**src/rtl/bus_seq_pkg.sv**
```systemverilog
// Shared types, legal parameter ranges and request decoding for the bus
// sequencer's instruction fetch path.
package bus_seq_pkg;

  typedef enum logic [1:0] {
    FOP_INC,
    FOP_JMP,
    FOP_CALL,
    FOP_RET
  } fetch_op_e;

  localparam int ROM_LATENCY_MIN = 1;
  localparam int ROM_LATENCY_MAX = 4;
  localparam int STACK_DEPTH_MIN = 1;
  localparam int STACK_DEPTH_MAX = 16;

  // Qualifier priority: return beats call, call beats jump, jump beats increment.
  function automatic fetch_op_e decode_op(input logic ret_en,
                                          input logic call_en,
                                          input logic jmp_en);
    if (ret_en)       return FOP_RET;
    else if (call_en) return FOP_CALL;
    else if (jmp_en)  return FOP_JMP;
    else              return FOP_INC;
  endfunction

endpackage

```
**src/rtl/ret_stack.sv**
```systemverilog
// Bounded LIFO holding subroutine return addresses. Push wins over pop if
// both are requested; flush empties the stack without touching the storage.
module ret_stack #(
  parameter int DEPTH = 4,
  parameter int WIDTH = 8
) (
  input  logic                       clk_i,
  input  logic                       rst_i,
  input  logic                       flush_i,
  input  logic                       push_i,
  input  logic                       pop_i,
  input  logic [WIDTH-1:0]           push_data_i,
  output logic [WIDTH-1:0]           top_o,
  output logic                       full_o,
  output logic                       empty_o,
  output logic [$clog2(DEPTH+1)-1:0] level_o
);

  localparam int LVL_W = $clog2(DEPTH + 1);
  localparam int IDX_W = (DEPTH > 1) ? $clog2(DEPTH) : 1;

  logic [WIDTH-1:0] r_mem [DEPTH];
  logic [LVL_W-1:0] r_level;
  logic [IDX_W-1:0] w_wr_idx;
  logic [IDX_W-1:0] w_top_idx;
  logic             w_do_push;
  logic             w_do_pop;

  assign w_wr_idx  = IDX_W'(r_level);
  assign w_top_idx = IDX_W'(r_level - LVL_W'(1));
  assign w_do_push = push_i && !full_o && !flush_i;
  assign w_do_pop  = pop_i && !empty_o && !flush_i && !push_i;

  assign full_o  = (r_level == LVL_W'(DEPTH));
  assign empty_o = (r_level == '0);
  assign level_o = r_level;
  assign top_o   = r_mem[w_top_idx];

  // Write the pushed return address into the slot just above the current top.
  // NOTE: storage is deliberately not reset; r_level alone defines which
  // entries are valid, so clearing the array would only add reset fan-out.
  always_ff @(posedge clk_i) begin
    if (!rst_i && w_do_push) begin
      r_mem[w_wr_idx] <= push_data_i;
    end
  end

  // Track occupancy; reset and flush both empty the stack.
  // NOTE: sequential state uses non-blocking assignments so every register
  // samples the pre-edge values regardless of statement order.
  always_ff @(posedge clk_i) begin
    if (rst_i || flush_i) begin
      r_level <= '0;
    end else if (w_do_push) begin
      r_level <= r_level + LVL_W'(1);
    end else if (w_do_pop) begin
      r_level <= r_level - LVL_W'(1);
    end
  end

endmodule

```
**src/rtl/rom_fetcher.sv**
```systemverilog
// Program counter and fetch sequencer for the instruction ROM: increments,
// relative jumps, call/return through ret_stack, and a read strobe pipeline
// that produces the data-ready pulse ROM_LATENCY cycles after each read.
module rom_fetcher
  import bus_seq_pkg::*;
#(
  parameter int ROM_DEPTH   = 256,
  parameter int JMP_WIDTH   = 8,
  parameter int ROM_LATENCY = 1,
  parameter int STACK_DEPTH = 4
) (
  input  logic                             clk_i,
  input  logic                             rst_i,
  input  logic                             load_start_i,
  input  logic [31:0]                      start_addr_i,
  input  logic                             read_next_i,
  input  logic                             jmp_en_i,
  input  logic                             call_en_i,
  input  logic                             ret_en_i,
  input  logic                             jmp_dir_up_i,
  input  logic [JMP_WIDTH-1:0]             jmp_value_i,
  output logic [31:0]                      rom_addr_o,
  output logic                             rom_rden_o,
  output logic                             rom_data_rdy_o,
  output logic [$clog2(STACK_DEPTH+1)-1:0] stack_lvl_o,
  output logic                             stack_err_o
);

  localparam int ADDR_WIDTH = $clog2(ROM_DEPTH);

  // Elaboration-time rejection of illegal configurations.
  if (ROM_DEPTH < 2 || (ROM_DEPTH & (ROM_DEPTH - 1)) != 0) begin : g_bad_depth
    $fatal(1, "rom_fetcher: ROM_DEPTH must be a power of two >= 2");
  end
  if (ROM_LATENCY < ROM_LATENCY_MIN || ROM_LATENCY > ROM_LATENCY_MAX) begin : g_bad_latency
    $fatal(1, "rom_fetcher: ROM_LATENCY out of range");
  end
  if (STACK_DEPTH < STACK_DEPTH_MIN || STACK_DEPTH > STACK_DEPTH_MAX) begin : g_bad_stack
    $fatal(1, "rom_fetcher: STACK_DEPTH out of range");
  end

  logic [ADDR_WIDTH-1:0]  r_pc;
  logic                   r_err;
  logic [ROM_LATENCY:0]   r_req_sr;

  logic [ADDR_WIDTH-1:0]  w_pc_next;
  logic [ADDR_WIDTH-1:0]  w_pc_inc;
  logic [ADDR_WIDTH-1:0]  w_pc_target;
  logic [ADDR_WIDTH-1:0]  w_offset;
  logic [ADDR_WIDTH-1:0]  w_top;
  logic                   w_err_next;
  logic                   w_req;
  logic                   w_push;
  logic                   w_pop;
  logic                   w_full;
  logic                   w_empty;
  logic                   w_unused_addr_bits;
  fetch_op_e              w_op;

  // Only the low address bits select a ROM word.
  assign w_unused_addr_bits = ^start_addr_i[31:ADDR_WIDTH];

  assign w_op        = decode_op(ret_en_i, call_en_i, jmp_en_i);
  assign w_offset    = ADDR_WIDTH'(jmp_value_i);
  assign w_pc_inc    = r_pc + ADDR_WIDTH'(1);
  assign w_pc_target = jmp_dir_up_i ? (r_pc + w_offset) : (r_pc - w_offset);

  // Next pc, error flag, stack control and request pulse for this cycle.
  // NOTE: every output gets a default before any branch so no path leaves a
  // signal unassigned and no latch is inferred.
  always_comb begin
    w_pc_next  = r_pc;
    w_err_next = r_err;
    w_push     = 1'b0;
    w_pop      = 1'b0;
    w_req      = 1'b0;
    if (load_start_i) begin
      w_pc_next  = start_addr_i[ADDR_WIDTH-1:0];
      w_err_next = 1'b0;
      w_req      = 1'b1;
    end else if (read_next_i) begin
      w_req = 1'b1;
      case (w_op)
        FOP_JMP: w_pc_next = w_pc_target;
        FOP_CALL: begin
          if (!w_full) begin
            w_push    = 1'b1;
            w_pc_next = w_pc_target;
          end else begin
            w_err_next = 1'b1;
          end
        end
        FOP_RET: begin
          if (!w_empty) begin
            w_pop     = 1'b1;
            w_pc_next = w_top;
          end else begin
            w_err_next = 1'b1;
          end
        end
        default: w_pc_next = w_pc_inc;
      endcase
    end
  end

  // Register pc, sticky error and the request shift register; reset flushes it.
  always_ff @(posedge clk_i) begin
    if (rst_i) begin
      r_pc     <= '0;
      r_err    <= 1'b0;
      r_req_sr <= '0;
    end else begin
      r_pc     <= w_pc_next;
      r_err    <= w_err_next;
      r_req_sr <= {r_req_sr[ROM_LATENCY-1:0], w_req};
    end
  end

  ret_stack #(
    .DEPTH (STACK_DEPTH),
    .WIDTH (ADDR_WIDTH)
  ) u_ret_stack (
    .clk_i       (clk_i),
    .rst_i       (rst_i),
    .flush_i     (load_start_i),
    .push_i      (w_push),
    .pop_i       (w_pop),
    .push_data_i (w_pc_inc),
    .top_o       (w_top),
    .full_o      (w_full),
    .empty_o     (w_empty),
    .level_o     (stack_lvl_o)
  );

  assign rom_addr_o     = 32'(r_pc);
  assign rom_rden_o     = r_req_sr[0];
  assign rom_data_rdy_o = r_req_sr[ROM_LATENCY];
  assign stack_err_o    = r_err;

endmodule

```
**config.mk**
```make
export PLATFORM = ihp-sg13g2
export DESIGN_NAME = rom_fetcher
export DESIGN_NICKNAME = d
export VERILOG_FILES = /design/src/rtl/bus_seq_pkg.sv /design/src/rtl/ret_stack.sv /design/src/rtl/rom_fetcher.sv
export SDC_FILE = /design/constraint.sdc
export NUM_CORES = 1
export LEC_CHECK = 0
export ABC_AREA = 1
export ABC_CLOCK_PERIOD_IN_PS = 1800
export BUFFER_PORTS_ARGS = -buffer_cell sg13g2_buf_2
export CAP_MARGIN = 20
export CORE_UTILIZATION = 30
export DETAILED_ROUTE_END_ITERATION = 8
export PLACE_DENSITY = 0.5
export SYNTH_ARGS = -nofsm -noshare
export SYNTH_HDL_FRONTEND = slang
export SYNTH_SLANG_ARGS = --single-unit
```
**constraint.sdc**
```tcl
create_clock -name clk_i -period 1.8 [get_ports clk_i]
set_input_delay 0 -clock clk_i [delete_from_list [all_inputs] [get_ports clk_i]]
set_output_delay 0 -clock clk_i [all_outputs]
set_load 0.05 [all_outputs]
```
==> impl_metrics.ini, run 1 <==
[final_layout]
nets = 497
num-fill-cells = 1114
syn_to_final_growth_pct = 18.26
drive_gt1_frac = 0.1581
num_antenna_cells = 0
design_area_um2 = 6040

[cts]
cts.clk_slew.worst_paths_ns = 0.05
root_buffer = buf_4
cts_tree = built
clock-sinks = 46
htreeDepth = 3
numCtsBuffers = 9
clkLatencyLatePin_ns = 0.23
clockBufferDepth = 2

[synth]
ys_top_cells_by_count = dfrbpq_1, nand2_1, inv_1
seq_area_frac_synth = 0.4413
post_synth_num_cell_types = 30
synth.most_common_cell = dfrbpq_1
yosys-top-cells-area = dfrbpq_1, mux2_1, nand2_1, o21ai_1, a21oi_1
ys.warnings.count = 1
syn_avg_cell_area_um2 = 14.89
netlist_instances = 343
yosys.area.top_type_share = 0.4413
synth_ff_type = dfrbpq_1
synth.largest_area_cell = dfrbpq_1
syn_area_um2 = 5108
ys_ff_latch = 46

[timing]
setup_violations = 0
hold_violations = 0
min_period_ns = 1.445
max_freq_ghz = 0.6919
finClkSkew_ns = 0.008593
worstMarginPinSlew_ns = 0.3527
fin_setup_tns_ns = 0
drv_fanout = 0
slew_viol_final = 0
grt_setup_unrepaired = no
relSlewSlack = 0.8594
period_share = 0.8029

[routing]
firstDrtPassIters = 4
num_vias = 2357
drc = 0
viasPerCell = 5.249
drtAntennaViolNets = 0
drt_iter0_drc = 86
drt-total-wl_mm = 10.01
wl_per_cell_um = 22.29

[setup_path]
crit_top_cell = nand2_1
end_kind = flip-flop
crit_fanout = 5
cp.required_ns = 1.91
max_stage_delay_ns = 0.25
arrival_ns = 1.56
worst_setup_path_start_kind = flip-flop
path_cells = nand2_1 > nor3_1 > nand2_1 > nor2_1 > nand2_1 > xor2_1 > nor2b_1 > nor3_2 > nand2_2 > nand2_2 > a21oi_2
criticalPathCategory = flip-flop to flip-flop
cpMaxStageDelayCell = dfrbpq_1

[flow_run]
maxCapViolations = 0

[placed_design]
place_congestion = 0.5493
portBuffers = 37
hpwlAfterDp_mm = 8.040
place_area_um2 = 5801

[power_and_ir_drop]
leakage_nw = 682.7
peakVddDrop_mv = 4.135
pwr_density_cell_nw_per_um2 = 376.0

[global_routing]
grt_remaining_overflow = 0
grt_usage = 0.05109
antenna_found_initial = 0
grt_max_degree = 9
first_global_vias = 2557
grt_pass1_wl_mm = 15.46

[floorplanning]
dieHeight_um = 165.5
initial_core_util = 0.3055
row_count = 34
die_x_um = 165.5
ios = 86
core_um2 = 16720
tap-cell-count = 0
dieArea_um2 = 27380

[hold_path]
holdCritPathClass = input pin to flip-flop

[run_status]
outcome = complete, no violations
## layer usage
| metal | up-vias | track usage | routed length [µm] |
|---|---|---|---|
| Metal5 | - | 0 | 0 |
| Metal4 | 0 | 0.0008429 | 189 |
| Metal3 | 20 | 0.08741 | 4571 |
| Metal2 | 1040 | 0.1192 | 5249 |
| Metal1 | 1297 | - | - |
## cell type report
type | instances | area (µm²) | area share
Sequential cell | 46 | 2253 | 0.3731
Multi-Input combinational cell | 230 | 2391 | 0.3959
Tie cell | 70 | 508.0 | 0.08411
Clock inverter | 2 | 10.89 | 0.001802
Inverter | 32 | 185.1 | 0.03064
Timing Repair Buffer | 60 | 560.7 | 0.09282
Clock buffer | 9 | 130.6 | 0.02163
## cells in the final DEF, fill, tap and decap left out
| cell | count |
|---|---|
| nand2b_1 | 9 |
| mux2_1 | 20 |
| xor2_1 | 7 |
| a21o_1 | 6 |
| nand3b_1 | 2 |
| o21ai_1 | 28 |
| and3_1 | 1 |
| nand3_1 | 18 |
| nor3_2 | 1 |
| nor3_1 | 3 |
| buf_4 | 9 |
| dlygate4sd3_1 | 6 |
| a21oi_2 | 2 |
| dfrbpq_1 | 46 |
| nor2_1 | 12 |
| nor2b_1 | 3 |
| a22oi_1 | 16 |
| buf_2 | 39 |
| nor2_2 | 1 |
| nor2b_2 | 1 |
| inv_1 | 32 |
| a221oi_1 | 1 |
| nand2_1 | 43 |
| buf_1 | 15 |
| and2_1 | 1 |
| nand2_2 | 16 |
| tiehi | 46 |
| inv_4 | 2 |
| xnor2_1 | 12 |
| tielo | 24 |
| a21oi_1 | 27 |
## through the flow
step | setup WS (ns) | hold slack, ns | util | cells | total power [mW]
floorplan | 0.2421 | 0.1093 | - | 411 | 1.786
finish | 0.3548 | 0.03870 | 0.3613 | 449 | 2.271
global route | 0.1623 | 0.02333 | 0.3613 | 449 | 2.375
detailed placement | 0.3570 | 0.2066 | 0.3470 | 432 | 1.862
CTS | 0.3373 | 0.02641 | 0.3613 | 449 | 2.291
global placement | 0.3890 | 0.2034 | 0.3470 | 432 | 1.856
## worst max-delay path: cells and delay by family (launching register included)
kind            cells  cell delay [ns]
simple gates        9             0.91
flops               1             0.25
xor+xnor            1             0.11
compound gates      1             0.05
## sequential cells by signal, indices dropped and copies added, names as in the netlist
| name | cells |
|---|---|
| u_ret_stack.r_mem | 32 |
| stack_err_o | 1 |
| u_ret_stack.level_o | 3 |
| r_pc | 8 |
| r_req_sr | 2 |
## what timing repair did
action | in CTS | in global routing
setup buffers | 0 | 0
hold endpoints to repair | 7 | 0
gates resized for setup | 0 | 0
hold buffers | 6 | 0
## cell families (layout without fill, tap and decap cells)
group           Yosys count  in the layout  synth area share
xor+xnor                 19             19           0.05400
other cells               2             70          0.002842
flops                    46             46            0.4413
compound gates           80             80            0.1551
simple gates            111            111            0.1879
mux                      20             20           0.07106
buf+inv                  65            103           0.08775
## power breakdown
group	internal [mW]	total, mW	switching, mW
sequential	1.46	1.49	0.0320
combinational	0.122	0.358	0.236
clock	0.187	0.419	0.231
total	1.77	2.27	0.499
## worst paths after layout
| path | startpoint | end | slack, ns | cells past startpoint |
|---|---|---|---|---|
| worst max-delay path | r_pc[1] | r_pc[7] | 0.35 | 11 |
| worst min-delay path | ret_en_i | stack_err_o | 0.04 | 4 |
| worst max register to register | r_pc[1] | r_pc[7] | 0.35 | 11 |
| worst min register to register | r_req_sr[0] | r_req_sr[1] | 0.28 | 1 |
Power figures use the tool's default switching activity.
==> inputs of run 2 (changes only) <==
ABC_CLOCK_PERIOD_IN_PS = 1200   (was 1800)
PLACE_DENSITY = 0.52   (was 0.5)
clock period = 1.2 ns   (was 1.8 ns; I/O delays follow)
==> impl_metrics.ini, run 2 (synthesized netlist as in run 1, its figures left out) <==
[run_status]
outcome = complete, but fails checks
violations = setup timing

[routing]
drtAntennaViolNets = 0
firstDrtPassIters = 6
drt_iter0_drc = 106
num_vias = 2541
drt-total-wl_mm = 10.55
viasPerCell = 4.934
wl_metal4_um = 160
wl_per_cell_um = 20.49
drc = 0
routed-wl-metal3_mm = 4.537
wirelength_metal2_mm = 5.853

[cts]
numCtsBuffers = 9
htreeDepth = 3
clock-sinks = 46
cts_tree = built
clockBufferDepth = 2
root_buffer = buf_4
cts.clk_slew.worst_paths_ns = 0.05
clkLatencyLatePin_ns = 0.23

[power_and_ir_drop]
total_power_mw = 3.556
power_switching_mw = 0.7887
seq_power_share = 0.630
p_int_mw = 2.767
leakage_nw = 645.7
pwr_density_cell_nw_per_um2 = 527.2
pwr-share-clk = 0.193
switching_share = 0.2218
peakVddDrop_mv = 10.43
p_comb_frac = 0.177

[setup_path]
crit_fanout = 3
cpMaxStageDelayCell = dfrbpq_2
max_stage_delay_ns = 0.20
worst-r2r-cell-count = 17
path_cells = inv_4 > nand3_1 > a21oi_2 > nand2_2 > nand3_1 > nand2_2 > nand2_2 > nand2_2 > nand2_2 > nand2_2 > nand2_2 > nand3_1 > nand2_2 > nand2_2 > nand2_2 > nand2_2 > a21oi_2
cp.required_ns = 1.31
worst_setup_path_start_kind = flip-flop
crit_top_cell = nand2_2
r2r-end = r_pc[7]
r2r_start = r_pc[1]
end_kind = flip-flop
arrival_ns = 1.40
reg2reg_setup_slack_ns = -0.09
criticalPathCategory = flip-flop to flip-flop

[timing]
finClkSkew_ns = 0.008667
worstMarginPinSlew_ns = 0.2127
relSlewSlack = 0.9152
period_share = 1.073
slew_viol_final = 0
layout_setup_ws_ns = -0.08777
min_period_ns = 1.288
grt_setup_unrepaired = yes
max_freq_ghz = 0.7765
hold_violations = 0
drv_fanout = 0
setup_violations = 7

[floorplanning]
tap-cell-count = 0
dieArea_um2 = 27380
initial_core_util = 0.3055
ios = 86
dieHeight_um = 165.5
core_um2 = 16720
die_x_um = 165.5
row_count = 34

[placed_design]
hpwlAfterDp_mm = 8.451
portBuffers = 37
dp_cells = 480
dp_slack_ns = -0.1858
place_congestion = 0.5230

[final_layout]
final_cells = 515
num-fill-cells = 1105
layout_commonest_cell = buf_1
largest_reg_flops = 32
nets = 558
utilization = 0.4035
final_cell_mix = buf_1, buf_2, tiehi, dfrbpq_1, nand2_1
drive_gt1_frac = 0.2272
num_antenna_cells = 0
syn_to_final_growth_pct = 32.08
largest-register = u_ret_stack.r_mem

[hold_path]
holdCritPathClass = input pin to flip-flop
min_to = stack_err_o
worstHoldStart = ret_en_i
hold_depth = 4

[global_routing]
grt_usage = 0.05379
grt_pass1_wl_mm = 16.46
antenna_found_initial = 0
grt_max_degree = 9
grt_remaining_overflow = 0
first_global_vias = 2726

[flow_run]
maxCapViolations = 0
run 2: how the worst max path moves through the flow:
stage | startpoint | end
3_3_place_gp | jmp_value_i[0] | r_pc[7]
4_1_cts | r_pc[1] | r_pc[7]
5_1_grt | r_pc[1] | r_pc[7]
2_1_floorplan | r_pc[0] | r_pc[7]
3_5_place_dp | jmp_value_i[0] | r_pc[7]
6_report | r_pc[1] | r_pc[7]
run 2: routing by layer:
layer,GRT usage,up-vias,part of all wire
Metal5,0,-,0
Metal4,0,0,0.015
Metal3,0.08637,25,0.43
Metal2,0.1337,1087,0.55
Metal1,-,1429,-
run 2: cell type report:
type,instances,area (µm²),share of cell area
multi-input cells,230,2457,0.3642
flip-flops and latches,46,2266,0.3359
repair buffers,121,1139,0.1689
tie cells,70,508.0,0.07531
inverters,32,197.8,0.02932
clock buffers,14,166.9,0.02474
clock inverters,2,10.89,0.001614
run 2: power groups by stage:
| stage | Sequential, mW | Combinational [mW] | Clock [mW] |
|---|---|---|---|
| floorplan | 2.31 | 0.382 | 0 |
| global placement | 2.27 | 0.575 | 0 |
| detailed placement | 2.27 | 0.582 | 0 |
| CTS | 2.24 | 0.613 | 0.713 |
| global route | 2.25 | 0.693 | 0.772 |
| finish | 2.24 | 0.629 | 0.687 |
run 2: timing repair:
item,in CTS,in global routing
endpoints found under the setup margin,4,28
gates resized for setup,2,24
hold buffers,7,0
endpoints found under the hold margin,8,0
setup buffers,10,8
pin swaps,4,12
run 2: worst max-delay path: cells and delay by family, from the launching register on:
family / cells / cell delay [ns]
simple gates: 14 / 0.78
flops: 1 / 0.20
compound gates: 2 / 0.15
buf+inv: 1 / 0.03
run 2: per-stage QoR:
step	setup TNS [ns]	hold slack, ns	cell area, µm²
6_report	-0.2712	0.03959	6746
5_1_grt	-1.541	0.01760	6746
4_1_cts	-0.2837	0.01555	6644
3_5_place_dp	-0.5462	0.1466	6281
3_3_place_gp	-0.3824	0.1464	6281
2_1_floorplan	-0.3088	0.1093	5668
